File: src/rtl/mem_bank_ctrl_if.sv
// Requester-side write bus for mem_bank_ctrl: two requesters, each with its own
// address/data slice, and one ack pulse per requester.
interface mem_bank_ctrl_if #(
  parameter int WORDS = 4,
  parameter int WIDTH = 8
) ();
  localparam int AW = (WORDS > 1) ? $clog2(WORDS) : 1;

  logic [1:0]         req_i;
  logic [2*AW-1:0]    addr_i;
  logic [2*WIDTH-1:0] data_i;
  logic [1:0]         ack_o;

  modport master (output req_i, output addr_i, output data_i, input ack_o);
  modport slave  (input req_i, input addr_i, input data_i, output ack_o);
endinterface

File: src/rtl/mem_bank_ctrl.sv
// Write sequencer for a bank of dual-rail latch words: NULL wave, data wave, settle, ack.
// Optional readback check of the written word is enabled by defining MEM_BANK_CTRL_RDBK_EN.
//
// state     | meaning
// ----------+---------------------------------------------------------------
// ST_IDLE   | waiting for a request; arbitrates and captures addr/data
// ST_NULL   | target latch transparent, rails driven NULL, OPEN_CYC cycles
// ST_DATA   | target latch transparent, rails carry data, OPEN_CYC cycles
// ST_SETTLE | all latches opaque, rails NULL, SETTLE_CYC cycles
// ST_DONE   | one-cycle ack to the granted requester (optional readback)
module mem_bank_ctrl #(
  parameter int WORDS      = 4,
  parameter int WIDTH      = 8,
  parameter int OPEN_CYC   = 2,
  parameter int SETTLE_CYC = 8
) (
  input  logic                     clk,
  input  logic                     rst_n,
  mem_bank_ctrl_if.slave           bus,
  output logic [WORDS-1:0]         lat_o,
  output logic [2*WIDTH-1:0]       rails_o,
  input  logic [WORDS*2*WIDTH-1:0] rd_rails_i,
  output logic                     busy_o,
  output logic                     err_o
);
  localparam int AW   = (WORDS > 1) ? $clog2(WORDS) : 1;
  localparam int MAXC = (OPEN_CYC > SETTLE_CYC) ? OPEN_CYC : SETTLE_CYC;
  localparam int CW   = (MAXC > 1) ? $clog2(MAXC + 1) : 1;

  typedef enum logic [2:0] {ST_IDLE, ST_NULL, ST_DATA, ST_SETTLE, ST_DONE} state_t;

  state_t           state_q;
  logic [CW-1:0]    cnt_q;
  logic             gnt_q;
  logic             prio_q;
  logic [AW-1:0]    addr_q;
  logic [WIDTH-1:0] data_q;
  logic [1:0]       ack_q;

  logic             gnt_nxt;
  logic [AW-1:0]    addr_nxt;
  logic [WIDTH-1:0] data_nxt;

  function automatic logic [2*WIDTH-1:0] enc(input logic [WIDTH-1:0] d);
    logic [2*WIDTH-1:0] r;
    for (int i = 0; i < WIDTH; i++) begin
      r[2*i+1] = d[i];
      r[2*i]   = ~d[i];
    end
    return r;
  endfunction

  // Out-of-range addresses match no bit, leaving every latch opaque.
  function automatic logic [WORDS-1:0] lat_mask(input logic [AW-1:0] a);
    logic [WORDS-1:0] m;
    m = '1;
    for (int i = 0; i < WORDS; i++) begin
      if (a == AW'(i)) m[i] = 1'b0;
    end
    return m;
  endfunction

  // prio_q names the requester that wins a tie.
  always_comb begin
    gnt_nxt = 1'b0;
    if (bus.req_i == 2'b11) gnt_nxt = prio_q;
    else                    gnt_nxt = bus.req_i[1];
  end

  assign addr_nxt = gnt_nxt ? bus.addr_i[2*AW-1:AW]       : bus.addr_i[AW-1:0];
  assign data_nxt = gnt_nxt ? bus.data_i[2*WIDTH-1:WIDTH] : bus.data_i[WIDTH-1:0];

`ifdef MEM_BANK_CTRL_RDBK_EN
  logic rb_bad;
  logic err_q;

  always_comb begin
    rb_bad = 1'b0;
    for (int w = 0; w < WORDS; w++) begin
      if (addr_q == AW'(w) && rd_rails_i[w*2*WIDTH +: 2*WIDTH] != enc(data_q)) rb_bad = 1'b1;
    end
  end

  always_ff @(posedge clk or negedge rst_n) begin
    if (!rst_n)                             err_q <= 1'b0;
    else if (state_q == ST_DONE && rb_bad)  err_q <= 1'b1;
  end

  assign err_o = err_q;
`else
  logic unused_rd;
  assign unused_rd = ^rd_rails_i;
  assign err_o     = 1'b0;
`endif

  always_ff @(posedge clk or negedge rst_n) begin
    if (!rst_n) begin
      state_q <= ST_IDLE;
      cnt_q   <= '0;
      gnt_q   <= 1'b0;
      prio_q  <= 1'b0;
      addr_q  <= '0;
      data_q  <= '0;
      ack_q   <= 2'b00;
      lat_o   <= '1;
      rails_o <= '0;
      busy_o  <= 1'b0;
    end else begin
      ack_q <= 2'b00;
      case (state_q)
        ST_IDLE: begin
          if (|bus.req_i) begin
            gnt_q   <= gnt_nxt;
            prio_q  <= ~gnt_nxt;
            addr_q  <= addr_nxt;
            data_q  <= data_nxt;
            cnt_q   <= CW'(OPEN_CYC - 1);
            lat_o   <= lat_mask(addr_nxt);
            rails_o <= '0;
            busy_o  <= 1'b1;
            state_q <= ST_NULL;
          end
        end
        ST_NULL: begin
          if (cnt_q == '0) begin
            cnt_q   <= CW'(OPEN_CYC - 1);
            rails_o <= enc(data_q);
            state_q <= ST_DATA;
          end else begin
            cnt_q <= cnt_q - 1'b1;
          end
        end
        ST_DATA: begin
          if (cnt_q == '0) begin
            cnt_q   <= CW'(SETTLE_CYC - 1);
            lat_o   <= '1;
            rails_o <= '0;
            state_q <= ST_SETTLE;
          end else begin
            cnt_q <= cnt_q - 1'b1;
          end
        end
        ST_SETTLE: begin
          if (cnt_q == '0) begin
            ack_q   <= gnt_q ? 2'b10 : 2'b01;
            state_q <= ST_DONE;
          end else begin
            cnt_q <= cnt_q - 1'b1;
          end
        end
        ST_DONE: begin
          busy_o  <= 1'b0;
          state_q <= ST_IDLE;
        end
        default: begin
          lat_o   <= '1;
          rails_o <= '0;
          busy_o  <= 1'b0;
          state_q <= ST_IDLE;
        end
      endcase
    end
  end

  assign bus.ack_o = ack_q;
endmodule

File: src/flat_wrapper.sv
// flat-port wrapper written by rule: the top's interface ports become plain ports
module mem_bank_ctrl_flat 
#(
  parameter int WORDS      = 4,
  parameter int WIDTH      = 8,
  parameter int OPEN_CYC   = 2,
  parameter int SETTLE_CYC = 8
)
  (clk, rst_n, lat_o, rails_o, rd_rails_i, busy_o, err_o, bus_req_i, bus_addr_i, bus_data_i, bus_ack_o);
  mem_bank_ctrl_if #(.WORDS(WORDS), .WIDTH(WIDTH)) bus_i ();
  input  logic clk;
  input  logic rst_n;
  output logic [WORDS-1:0] lat_o;
  output logic [2*WIDTH-1:0] rails_o;
  input  logic [WORDS*2*WIDTH-1:0] rd_rails_i;
  output logic busy_o;
  output logic err_o;
  input wire logic [$bits(bus_i.req_i)-1:0] bus_req_i;
  input wire logic [$bits(bus_i.addr_i)-1:0] bus_addr_i;
  input wire logic [$bits(bus_i.data_i)-1:0] bus_data_i;
  output wire logic [$bits(bus_i.ack_o)-1:0] bus_ack_o;
  assign bus_i.req_i = bus_req_i;
  assign bus_i.addr_i = bus_addr_i;
  assign bus_i.data_i = bus_data_i;
  assign bus_ack_o = bus_i.ack_o;
  mem_bank_ctrl #(.WORDS(WORDS), .WIDTH(WIDTH), .OPEN_CYC(OPEN_CYC), .SETTLE_CYC(SETTLE_CYC)) u_core (.clk(clk), .rst_n(rst_n), .bus(bus_i), .lat_o(lat_o), .rails_o(rails_o), .rd_rails_i(rd_rails_i), .busy_o(busy_o), .err_o(err_o));
endmodule
File: config.mk
export PLATFORM = ihp-sg13g2
export DESIGN_NAME = mem_bank_ctrl_flat
export DESIGN_NICKNAME = d
export VERILOG_FILES = /design/src/rtl/mem_bank_ctrl_if.sv /design/src/rtl/mem_bank_ctrl.sv /design/src/flat_wrapper.sv
export SDC_FILE = /design/constraint.sdc
export NUM_CORES = 1
export LEC_CHECK = 0
export BUFFER_PORTS_ARGS = -buffer_cell sg13g2_buf_2
export CAP_MARGIN = 10
export CORE_AREA = 17 17 163 94
export DETAILED_ROUTE_END_ITERATION = 8
export DIE_AREA = 0 0 180 111
export HOLD_SLACK_MARGIN = 0.06
export PLACE_DENSITY = 0.7
export SETUP_SLACK_MARGIN = 0.1
export SYNTH_ARGS = -nofsm -noshare
export SYNTH_HDL_FRONTEND = slang
export SYNTH_SLANG_ARGS = --single-unit
File: constraint.sdc
create_clock -name clk -period 1.85 [get_ports clk]
set_clock_uncertainty 0.2 [all_clocks]
set_input_delay 0.2775 -clock clk [delete_from_list [all_inputs] [get_ports clk]]
set_output_delay 0.2775 -clock clk [all_outputs]
set_load 0.01 [all_outputs]
After elaboration in Yosys (flattened, before gate mapping)
Index checks and enable logic that the tools add are counted.
{"block": "word_totals", "ramBits": 0, "reg_bits": 40, "mem_count": 0, "output_inout_bits": 24, "romBits": 0, "word_cells": 78, "latchBits": 0}
{"block": "op_classes", "n_div": 0, "mul": 0, "eq_ne": 13, "bitwise_logic": 12, "n_mux": 29, "order_cmp": 0, "n_shift": 0, "reduce_logical": 14, "add_sub_neg": 1}
{"op": "16-bit case mux with 4 select lines", "n": 1}
{"op": "16-bit two-way mux", "n": 3}
{"op": "4-bit two-way mux", "n": 6}
{"op": "4-bit case mux with 4 select lines", "n": 1}
{"op": "3-bit two-way mux", "n": 4}
{"op": "1-bit NOT", "n": 12}
{"op": "3-bit case mux with 4 select lines", "n": 1}
{"op": "4-bit case mux with 3 select lines", "n": 1}
{"op": "2-bit two-way mux", "n": 4}
{"op": "8-bit two-way mux", "n": 1}
{"op": "2-bit by 1-bit inequality test with 1-bit output, second input constant", "n": 4}
{"op": "4-bit AND reduction", "n": 2}
{"op": "2-bit == test, second input constant", "n": 3}
{"op": "3-bit by 2-bit == test with 1-bit output, second input constant", "n": 2}
{"op": "1-bit two-way mux", "n": 6}
{"op": "3-bit AND reduction", "n": 2}
{"op": "3-bit OR reduction", "n": 2}
{"op": "4-bit logical NOT", "n": 1}
{"op": "2-bit AND reduction", "n": 2}
{"op": "4-bit nonzero test", "n": 1}
{"op": "2-bit OR reduction", "n": 2}
{"op": "4-bit by 1-bit subtractor with 4-bit output, second input constant", "n": 1}
{"op": "3-bit by 1-bit == test with 1-bit output, second input constant", "n": 1}
{"op": "3-bit == test, second input constant", "n": 1}
{"op": "5 further kinds", "n": 5}

Logic depth before layout (Yosys ltp)
Gate-level depths: netlist of run 1.
{"block": "logic_depth", "depth_word": 7, "depth_mapped": 7, "mapped_depth_nobuf": 4}

Worst setup path before layout of run 1
No wires, ideal clock.
{"block": "synth_timing", "path_kind": "reg2reg", "from": "reg u_core.cnt_q[0]", "to": "reg u_core.rails_o[10]", "setup_ns": 0.122, "arrival_time_ns": 1.001, "path_slack_ns": 0.527, "synth_period_minus_slack_ns": 1.323, "path_stages_with_launch": 6, "cell_sequence": "dfrbpq_1 -> nor4_2 -> a21oi_2 -> nor2_2 -> buf_8 -> mux2_1"}
{"block": "synth_via", "elab_chain_len": 3}
{"element": "from (decl)", "line": "mem_bank_ctrl.sv:33", "text": "logic [CW-1:0] cnt_q;"}
{"element": "from (signal assigned)", "line": "mem_bank_ctrl.sv:117", "text": "cnt_q <= CW'(OPEN_CYC - 1);"}
{"element": "from (signal assigned)", "line": "mem_bank_ctrl.sv:126", "text": "cnt_q <= CW'(OPEN_CYC - 1);"}
{"element": "from (signal assigned)", "line": "mem_bank_ctrl.sv:130", "text": "cnt_q <= cnt_q - 1'b1;"}
{"element": "4-bit logical NOT (*)", "line": "mem_bank_ctrl.sv:125, mem_bank_ctrl.sv:134"}
{"element": "2-bit by 1-bit inequality test with 1-bit output (no source line)"}
{"element": "4-bit AND reduction (no source line) (*)"}
{"element": "to (signal assigned)", "line": "mem_bank_ctrl.sv:127", "text": "rails_o <= enc(data_q);"}
{"element": "to (decl)", "line": "mem_bank_ctrl.sv:21", "text": "output logic [2*WIDTH-1:0] rails_o,"}
Mark *: on every way between the ends. The rest lies on a longest branch, timed or not.
A chain may end at the register's enable or synchronous reset.

Worst setup path in the final report of run 1
{"block": "layout_timing", "from": "reg u_core.cnt_q[0]", "to": "reg u_core.rails_o[0]"}
Same word-level chain as after synthesis.

==> results of run 1 <==
## worst paths after layout
check                                      from                   to  slack (ns)  depth (start not counted)
worst max register to register  u_core.cnt_q[0]    u_core.rails_o[0]        0.33                          5
max in group asynchronous                 rst_n    u_core.rails_o[2]        0.86                          3
worst min-delay path               u_core.gnt_q  u_core.bus.ack_o[0]        0.08                          1
worst min register to register     u_core.gnt_q  u_core.bus.ack_o[0]        0.08                          1
worst max-delay path            u_core.cnt_q[0]    u_core.rails_o[0]        0.33                          5
min in group asynchronous                 rst_n         u_core.gnt_q        0.13                          1
## critical path: stages, from the launching register on
cell and delay, ns:
dfrbpq_1 0.22, nor4_2 0.30, a21oi_2 0.12, nor2_2 0.11
buf_1 0.23, mux2_2 0.23
## state kept, by name (all words and copies together) (netlist names)
signal            cells
u_core.state_q        3
u_core.cnt_q          4
u_core.data_q         8
u_core.prio_q         1
u_core.rails_o       16
u_core.bus.ack_o      2
u_core.busy_o         1
u_core.lat_o          4
u_core.gnt_q          1
## layout by cell type, fill, tap and decap left out
cell      count
a21o_1        2
a21oi_1       9
a21oi_2       1
a221oi_1      1
a22oi_1       9
and2_1       29
and3_1        1
and4_1        1
buf_1        14
buf_2        47
buf_8         9
dfrbpq_1     40
inv_1        10
mux2_1       14
mux2_2        6
nand2_1      14
nand2b_1      4
nand3_1       2
nand4_1       2
nor2_1       15
nor2_2        1
nor2b_1       4
nor3_1        2
nor4_1        1
nor4_2        1
o21ai_1      20
or2_1         1
or2_2         1
or3_1         1
tielo         1
xnor2_1       1
## layout make-up
| type | instances | share of cell area, % |
|---|---|---|
| flip-flops and latches | 40 | 45.86 |
| multi-input cells | 143 | 35.37 |
| repair buffers | 61 | 12.36 |
| clock buffers | 9 | 4.968 |
| inverters | 10 | 1.274 |
| tie cells | 1 | 0.1699 |
## metrics by stage
| step | util (%) | setup slack, ns | total power (uW) | instance area (um^2) |
|---|---|---|---|---|
| floorplan | - | 0.5271 | 2729 | 3634 |
| global placement | 38.87 | 0.3800 | 3021 | 4061 |
| detailed placement | 38.87 | 0.3550 | 3072 | 4061 |
| CTS | 40.91 | 0.3514 | 3653 | 4273 |
| global route | 40.91 | 0.2469 | 3840 | 4273 |
| finish | 40.91 | 0.3302 | 3630 | 4273 |
## logic make-up (layout without fill, tap and decap cells)
family / Yosys count / after routing / synth area share [%]
xor+xnor: 1 / 1 / 0.3994
mux: 20 / 20 / 10.29
flops: 40 / 40 / 53.92
other cells: 1 / 1 / 0.1997
buf+inv: 21 / 80 / 4.294
compound gates: 42 / 42 / 11.42
simple gates: 80 / 80 / 19.47
## power by group
| part | switching, uW | internal, uW |
|---|---|---|
| sequential | 150 | 1690 |
| clock | 214 | 356 |
| combinational | 599 | 625 |
| total | 962 | 2670 |
## metal layers
layer	share of wire (%)	GRT usage, %	wire length (um)
Metal5	0	0	0
Metal2	61	13.81	4163
Metal4	1.3	0	86
Metal3	38	6.579	2579
## cells in the mapped netlist
library cell  instances
or2_1                 1
nand2b_1              4
a21o_1                2
buf_8                 1
xnor2_1               1
nand2_1              14
a221oi_1              1
nor3_1                2
and2_1               29
nand3_1               2
a21oi_1               9
nor2_2                1
o21ai_1              20
inv_1                10
nand4_1               2
nor4_2                1
and4_1                1
or2_2                 1
nor4_1                1
buf_2                 3
or3_1                 1
mux2_1               14
a21oi_2               1
nor2b_1               4
buf_1                 7
a22oi_1               9
tielo                 1
dfrbpq_1             40
and3_1                1
nor2_1               15
mux2_2                6
==> impl_metrics.py, run 1 <==
metrics = {
    "floorplan": {
        "die_w_um": 180,
        "ios": 112,
        "taps": 0,
        "fp.dieArea_um2": 19980,
        "initial_utilization_pct": 34.79,
        "fp.dieH_um": 111,
        "num_rows": 19,
        "design.core.area_um2": 10450,
    },
    "power": {
        "powerDensity_nw_per_um2": 849.5,
        "p_leak_uw": 0.4115,
        "ir_drop_mv": 6.806,
    },
    "cts": {
        "clk-insertion-delay-late_ns": 0.17,
        "cts_buffers": 9,
        "clock-sinks": 40,
        "h-tree-depth": 3,
        "ctsHoldBuffers": 0,
        "cts_tree": "built",
        "clk_path_buf_depth": 2,
        "clk_pin_slew_ns": 0.03,
        "postCtsSetupBuffers": 0,
        "cts_resized": 0,
        "cts_root_buf": "buf_8",
    },
    "layout": {
        "area_delta_synth_final_pct": 17.57,
        "multiInputGateArea_um2": 1511,
        "n_antenna_cell": 0,
        "seqCellArea_um2": 1960,
        "nFillCells": 635,
        "final_cells": 264,
        "drive_gt1_share_pct": 25.00,
        "layout.nets": 354,
    },
    "global_route": {
        "overflow": 0,
        "grt_pass1_vias": 1691,
        "antenna_found_initial": 0,
        "grt_pass1_wl_mm": 10.96,
        "grt.total_usage_pct": 4.837,
        "grt_start_max_net_pins": 9,
    },
    "synth": {
        "synth_area_leaders": "dfrbpq_1 54%, and2_1 7.2%, mux2_1 7.0%, o21ai_1 5.0%, mux2_2 3.3%",
        "syn_area_um2": 3634,
        "ys_seq_area_share_pct": 53.92,
        "ys_seq_elements": 40,
        "synth_warnings": 1,
        "syn_nets": 293,
        "synth_area_leader_cell": "dfrbpq_1",
        "synth.distinct_cells": 31,
        "syn_inst": 205,
        "synth.avg_cell_area_um2": 17.73,
        "synth_top_area_share_pct": 53.92,
    },
    "timing": {
        "hold_viol": 0,
        "drv_slew": 0,
        "max-slew-margin-rel_pct": 86.13,
        "fmax_mhz": 658.0,
        "tightestPinTransition_ns": 0.3477,
        "finalSetupTns_ns": 0,
        "min_period_ns": 1.520,
        "grt_setup_unrepaired": "no",
        "finalSetupViolCount": 0,
        "drv_fanout": 0,
        "period_share_pct": 82.15,
        "whs_ns": 0.08403,
    },
    "place": {
        "dp_hpwl_mm": 5.344,
        "place.gp.congestion": 0.4752,
        "port_buffers": 46,
        "dpl.cell_count": 255,
    },
    "setup_path": {
        "cp-end-kind": "flip-flop",
        "required_ns": 1.70,
        "arrival_ns": 1.37,
        "worst-path-max-fanout": 8,
        "crit_type": "flip-flop to flip-flop",
        "start_kind": "flip-flop",
    },
    "hold_path": {
        "hold_path.class": "flip-flop to flip-flop",
    },
    "run_status": {
        "status": "completed",
    },
    "detailed_routing": {
        "ant_nets": 0,
        "route.vias.total": 1623,
        "drc": 0,
        "dr.first_iter.drc_count": 81,
        "wl_per_cell_um": 25.87,
        "viasPerCell": 6.148,
        "wirelength_mm": 6.829,
        "drtPass1Iterations": 4,
    },
    "flow_run": {
        "cap_violations": 0,
    },
}
No activity file was read; power rests on OpenSTA's default activity.
==> run 2, diff against run 1 <==
Clock period 1.85 ns to 1.5 ns, I/O delays scaled along.
==> run 2 against run 1 <==
Against the previous run: clock power is 22% higher; clock-buffer cell count stayed put; total power is 25% higher; first-iteration DRC count is 7.4% higher; wire length is 1.7% lower; hold slack worse by 0.016 ns; register-to-register slack worse by 0.14 ns.
==> impl_metrics.py, run 2 (synthesis gave the netlist of run 1 again) <==
metrics = {
    "place": {
        "place_area_um2": 4168,
        "dp_hpwl_mm": 5.319,
        "place.gp.congestion": 0.4790,
        "port_buffers": 46,
        "dpl.cell_count": 265,
    },
    "cts": {
        "ctsHoldBuffers": 0,
        "cts_tree": "built",
        "h-tree-depth": 3,
        "clk-insertion-delay-late_ns": 0.17,
        "clock-sinks": 40,
        "cts_buffers": 9,
        "clk_path_buf_depth": 2,
        "cts_root_buf": "buf_8",
        "clk_pin_slew_ns": 0.03,
    },
    "detailed_routing": {
        "viasPerCell": 5.885,
        "drc": 0,
        "ant_nets": 0,
        "wl_per_cell_um": 24.16,
        "wirelength_mm": 6.716,
        "route.vias.total": 1636,
        "metal2_length_mm": 4.002,
        "wl_metal3_mm": 2.524,
        "drtPass1Iterations": 4,
        "dr.first_iter.drc_count": 87,
        "wl_metal4_um": 189,
    },
    "setup_path": {
        "cp_cell_sequence": "buf_1 -> or3_1 -> a21o_1 -> a221oi_1 -> mux2_1",
        "max_stage_delay_ns": 0.24,
        "crit_type": "flip-flop to flip-flop",
        "critical_path.slowest_cell": "or3_1",
        "required_ns": 1.35,
        "start_kind": "flip-flop",
        "arrival_ns": 1.16,
        "cp-end-kind": "flip-flop",
        "worst-path-max-fanout": 7,
    },
    "timing": {
        "tightestPinTransition_ns": 0.2629,
        "max-slew-margin-rel_pct": 89.52,
        "period_share_pct": 87.18,
        "hold_viol": 0,
        "finalSetupViolCount": 0,
        "drv_slew": 0,
        "fmax_mhz": 764.7,
        "grt_setup_unrepaired": "no",
        "drv_fanout": 0,
        "whs_ns": 0.06782,
        "finalSetupTns_ns": 0,
        "min_period_ns": 1.308,
    },
    "floorplan": {
        "fp.dieH_um": 111,
        "ios": 112,
        "taps": 0,
        "num_rows": 19,
        "die_w_um": 180,
        "design.core.area_um2": 10450,
        "initial_utilization_pct": 34.79,
        "fp.dieArea_um2": 19980,
    },
    "layout": {
        "top_regs": "u_core.rails_o: 16 flops, u_core.data_q: 8 flops",
        "regMostFlops": "u_core.rails_o",
        "largest_reg_flops": 16,
        "area_delta_synth_final_pct": 21.52,
        "nFillCells": 638,
        "layout_common_cells": "48 x buf_2, 40 x dfrbpq_1, 29 x and2_1, 24 x buf_1, 20 x o21ai_1",
        "layout.nets": 368,
        "final_common_cell": "buf_2",
        "drive_gt1_share_pct": 25.18,
        "final_cells": 278,
        "postLayoutCellArea_um2": 4416,
        "n_antenna_cell": 0,
    },
    "global_route": {
        "grt_pass1_wl_mm": 10.87,
        "metal4_usage_pct": 0.09268,
        "antenna_found_initial": 0,
        "overflow": 0,
        "grt_pass1_vias": 1705,
        "grt.total_usage_pct": 4.714,
        "grt.busiest_layer": "Metal2",
        "grt_util_metal3_pct": 6.443,
        "grt_start_max_net_pins": 9,
        "metal2_usage_pct": 13.32,
    },
    "power": {
        "sw_frac_of_total_pct": 25.93,
        "power_frac_clock_pct": 15.2,
        "power.total_uw": 4553,
        "powerDensity_nw_per_um2": 1031,
        "p_leak_uw": 0.4029,
        "ir_drop_mv": 8.411,
        "p_int_uw": 3372,
        "pwr-share-comb_pct": 35.0,
        "switchingPower_uw": 1181,
        "seqPwrFrac_pct": 49.7,
    },
    "hold_path": {
        "hold_path.class": "flip-flop to flip-flop",
    },
    "run_status": {
        "status": "completed",
    },
    "flow_run": {
        "cap_violations": 0,
    },
}
==> run 2: cell types whose count changed in the layout (fill, tap and decap cells not counted) <==
cell	previous run	this run
buf_8	9	11
buf_1	14	24
buf_2	47	48
buf_4	0	1
==> run 2: power groups by stage <==
stage / Clock, uW / Combinational, uW / Sequential [uW]
floorplan: 0 / 1110 / 2260
global placement: 0 / 1540 / 2260
detailed placement: 0 / 1560 / 2280
CTS: 713 / 1580 / 2270
global route: 754 / 1770 / 2310
finish: 694 / 1600 / 2260
==> run 2: worst paths after layout <==
kind | depth (start not counted) | slack [ns] | to | from
worst max-delay path | 5 | 0.19 | u_core.lat_o[2] | u_core.state_q[0]
worst min-delay path | 1 | 0.07 | u_core.bus.ack_o[0] | u_core.gnt_q
worst max register to register | 5 | 0.19 | u_core.lat_o[2] | u_core.state_q[0]
worst min register to register | 1 | 0.07 | u_core.bus.ack_o[0] | u_core.gnt_q
max in group asynchronous | 3 | 0.65 | u_core.rails_o[0] | rst_n
min in group asynchronous | 1 | 0.09 | u_core.prio_q | rst_n
==> run 2: layer usage <==
layer | share of wire (%) | up-vias
Metal5 | 0 | -
Metal4 | 2.8 | 0
Metal3 | 38 | 39
Metal2 | 60 | 721
Metal1 | - | 876
==> run 2: timing repair <==
action / CTS / global route
setup buffers: 0 / 4
endpoints found under the setup margin: 0 / 19
gates resized for setup: 0 / 2
endpoints found under the hold margin: 0 / 0
==> run 2: critical path, delay by kind of cell, from the launching register on <==
kind | cells | cell delay, ns
flip-flops | 1 | 0.22
multiplexers | 1 | 0.13
buffers and inverters | 1 | 0.15
AND/OR/NAND/NOR | 1 | 0.24
AO/OA/AOI/OAI | 2 | 0.24
==> run 2: area by class of cell <==
cell class / instances / area (um^2) / area share [%]
flip-flops and latches: 40 / 1960 / 44.37
multi-input cells: 143 / 1511 / 34.22
repair buffers: 75 / 671.3 / 15.20
clock buffers: 9 / 212.3 / 4.807
inverters: 10 / 54.43 / 1.233
tie cells: 1 / 7.258 / 0.1643
==> run 2: per-stage QoR <==
| step | utilization (%) | setup WS (ns) |
|---|---|---|
| finish | 42.28 | 0.1924 |
| global route | 42.28 | 0.09437 |
| CTS | 41.93 | 0.1003 |
| detailed placement | 39.90 | 0.09999 |
| global placement | 39.90 | 0.1271 |
| floorplan | - | 0.1771 |
==> run 3, diff against run 2 <==
Clock period 1.5 ns to 1.3 ns, I/O delays scaled along.
==> run 3 against run 2 <==
Against the previous run: critical path depth is the same; global-route usage grew 0.46 points; register-to-register slack lost 0.13 ns; die area is the same; non-clock buffer count grew 16; critical endpoint is now u_core.lat_o[1].
==> impl_metrics.py, run 3 (synthesis gave the netlist of run 1 again) <==
metrics = {
    "global_route": {
        "grt_pass1_wl_mm": 11.58,
        "overflow": 0,
        "grt.total_usage_pct": 5.172,
        "grt_start_max_net_pins": 9,
        "grt_pass1_vias": 1782,
        "antenna_found_initial": 0,
    },
    "power": {
        "ir_drop_mv": 9.780,
        "power_frac_clock_pct": 16.1,
        "switchingPower_uw": 1475,
        "sw_frac_of_total_pct": 26.51,
        "seqPwrFrac_pct": 47.0,
        "powerDensity_nw_per_um2": 1172,
        "p_leak_uw": 0.3856,
        "p_int_uw": 4088,
        "pwr-share-comb_pct": 36.9,
    },
    "cts": {
        "clk_path_buf_depth": 2,
        "clk-insertion-delay-late_ns": 0.17,
        "clk_pin_slew_ns": 0.03,
        "h-tree-depth": 3,
        "cts_root_buf": "buf_8",
        "clock-sinks": 40,
        "cts_tree": "built",
        "cts_buffers": 9,
    },
    "hold_path": {
        "hold_path.class": "flip-flop to flip-flop",
        "min_from": "u_core.gnt_q",
    },
    "floorplan": {
        "initial_utilization_pct": 34.79,
        "die_w_um": 180,
        "design.core.area_um2": 10450,
        "ios": 112,
        "fp.dieArea_um2": 19980,
        "fp.dieH_um": 111,
        "taps": 0,
        "num_rows": 19,
    },
    "timing": {
        "max-slew-margin-rel_pct": 90.06,
        "drv_slew": 0,
        "drv_fanout": 0,
        "fmax_mhz": 805.4,
        "finalSetupTns_ns": 0,
        "tightestPinTransition_ns": 0.2491,
        "hold_viol": 0,
        "period_share_pct": 95.50,
        "grt_setup_unrepaired": "yes",
        "whs_ns": 0.06688,
        "min_period_ns": 1.242,
        "finalSetupViolCount": 0,
    },
    "layout": {
        "drive_gt1_share_pct": 28.24,
        "top_regs": "u_core.rails_o: 16 flops, u_core.data_q: 8 flops",
        "final_common_cell": "buf_2",
        "layout_common_cells": "52 x buf_2, 37 x dfrbpq_1, 32 x buf_1, 29 x and2_1, 20 x o21ai_1",
        "layout.nets": 384,
        "n_antenna_cell": 0,
        "regMostFlops": "u_core.rails_o",
        "largest_reg_flops": 16,
        "postLayoutCellArea_um2": 4746,
        "area_delta_synth_final_pct": 30.60,
        "final_cells": 301,
    },
    "setup_path": {
        "startpoint": "u_core.cnt_q[1]",
        "arrival_ns": 1.09,
        "critical_path.slowest_cell": "nor4_2",
        "cp_num_cells": 5,
        "cp_cell_sequence": "nor4_2 -> a21oi_1 -> o21ai_1 -> buf_2 -> mux2_1",
        "rr_endpoint": "u_core.lat_o[1]",
        "r2r_start": "u_core.cnt_q[1]",
        "worst-path-max-fanout": 4,
        "max_stage_delay_ns": 0.22,
        "start_kind": "flip-flop",
        "crit_family": "simple AND/OR/NAND/NOR gates",
        "r2r_setup_slack_ns": 0.06,
        "crit_end": "u_core.lat_o[1]",
        "reg2regPathDepth": 5,
        "crit_type": "flip-flop to flip-flop",
        "required_ns": 1.15,
        "cp-end-kind": "flip-flop",
        "crit_buf_inv": 1,
    },
    "detailed_routing": {
        "wirelength_mm": 7.464,
        "drc": 0,
        "wl_metal4_um": 141,
        "ant_nets": 0,
        "viasPerCell": 5.664,
        "wl_metal3_mm": 2.790,
        "wl_per_cell_um": 24.80,
        "route.vias.total": 1705,
        "metal2_length_mm": 4.532,
        "dr.first_iter.drc_count": 93,
        "drtPass1Iterations": 4,
    },
    "place": {
        "port_buffers": 46,
        "dpl.cell_count": 272,
        "dp_hpwl_mm": 5.479,
        "place.gp.congestion": 0.4658,
        "place_area_um2": 4240,
    },
    "run_status": {
        "status": "completed",
    },
    "flow_run": {
        "cap_violations": 0,
    },
}
## run 3: cell types whose count changed in the layout (fill, tap and decap cells not counted), sizes merged
cell and change:
buf +13, dlygate4sd3 +10
## run 3: layer usage
metal / up-vias / track usage (%) / share of wire, %
Metal5: - / 0 / 0
Metal4: 0 / 0 / 1.9
Metal3: 35 / 7.157 / 37
Metal2: 754 / 14.60 / 61
Metal1: 916 / - / -
## run 3: worst min path at each step
stage | to | slack, ns | cells after the start
global route | u_core.rails_o[7] | 0.06 | 1
global placement | u_core.bus.ack_o[0] | 0.05 | 1
detailed placement | u_core.bus.ack_o[0] | 0.06 | 1
finish | u_core.bus.ack_o[0] | 0.07 | 1
CTS | u_core.data_q[1] | 0.06 | 3
floorplan | u_core.bus.ack_o[0] | 0.04 | 1
## run 3: worst reg2reg max path: cells and delay by family, from the launching register on
kind / cells / stage delay [ns]
and+or+nand+nor: 1 / 0.22
AOI/OAI and AO/OA: 2 / 0.22
muxes: 1 / 0.17
DFF: 1 / 0.18
buffers and inverters: 1 / 0.13
## run 3: power by group through the flow
stage	registers, uW	clock network, uW	logic (uW)
CTS	2610	920	2010
global placement	2600	0	1920
finish	2610	897	2050
floorplan	2610	0	1280
detailed placement	2620	0	1950
global route	2660	974	2250
## run 3: stage by stage
stage | total power [uW] | utilization (%) | worst slack [ns]
finish | 5563 | 45.44 | 0.05845
global route | 5885 | 45.44 | 0.01543
CTS | 5537 | 44.88 | 0.05325
detailed placement | 4571 | 40.59 | 0.001539
global placement | 4518 | 40.59 | 0.01175
floorplan | 3886 | - | -0.004061
## run 3: area by class of cell
cell class | count | area [um^2]
multi-input combinational | 143 | 1555
timing repair buffer | 91 | 901.8
sequential | 40 | 1965
clock buffer | 16 | 263.1
tie | 1 | 7.258
inverter | 10 | 54.43
fill | 627 | 5699
## run 3: what timing repair did
action | CTS | global route
endpoints found under the hold margin | 7 | 0
setup buffers | 0 | 3
endpoints found under the setup margin | 22 | 36
pin swaps | 5 | 3
gates resized for setup | 4 | 9
gates cloned | 0 | 0
hold buffers | 10 | 0
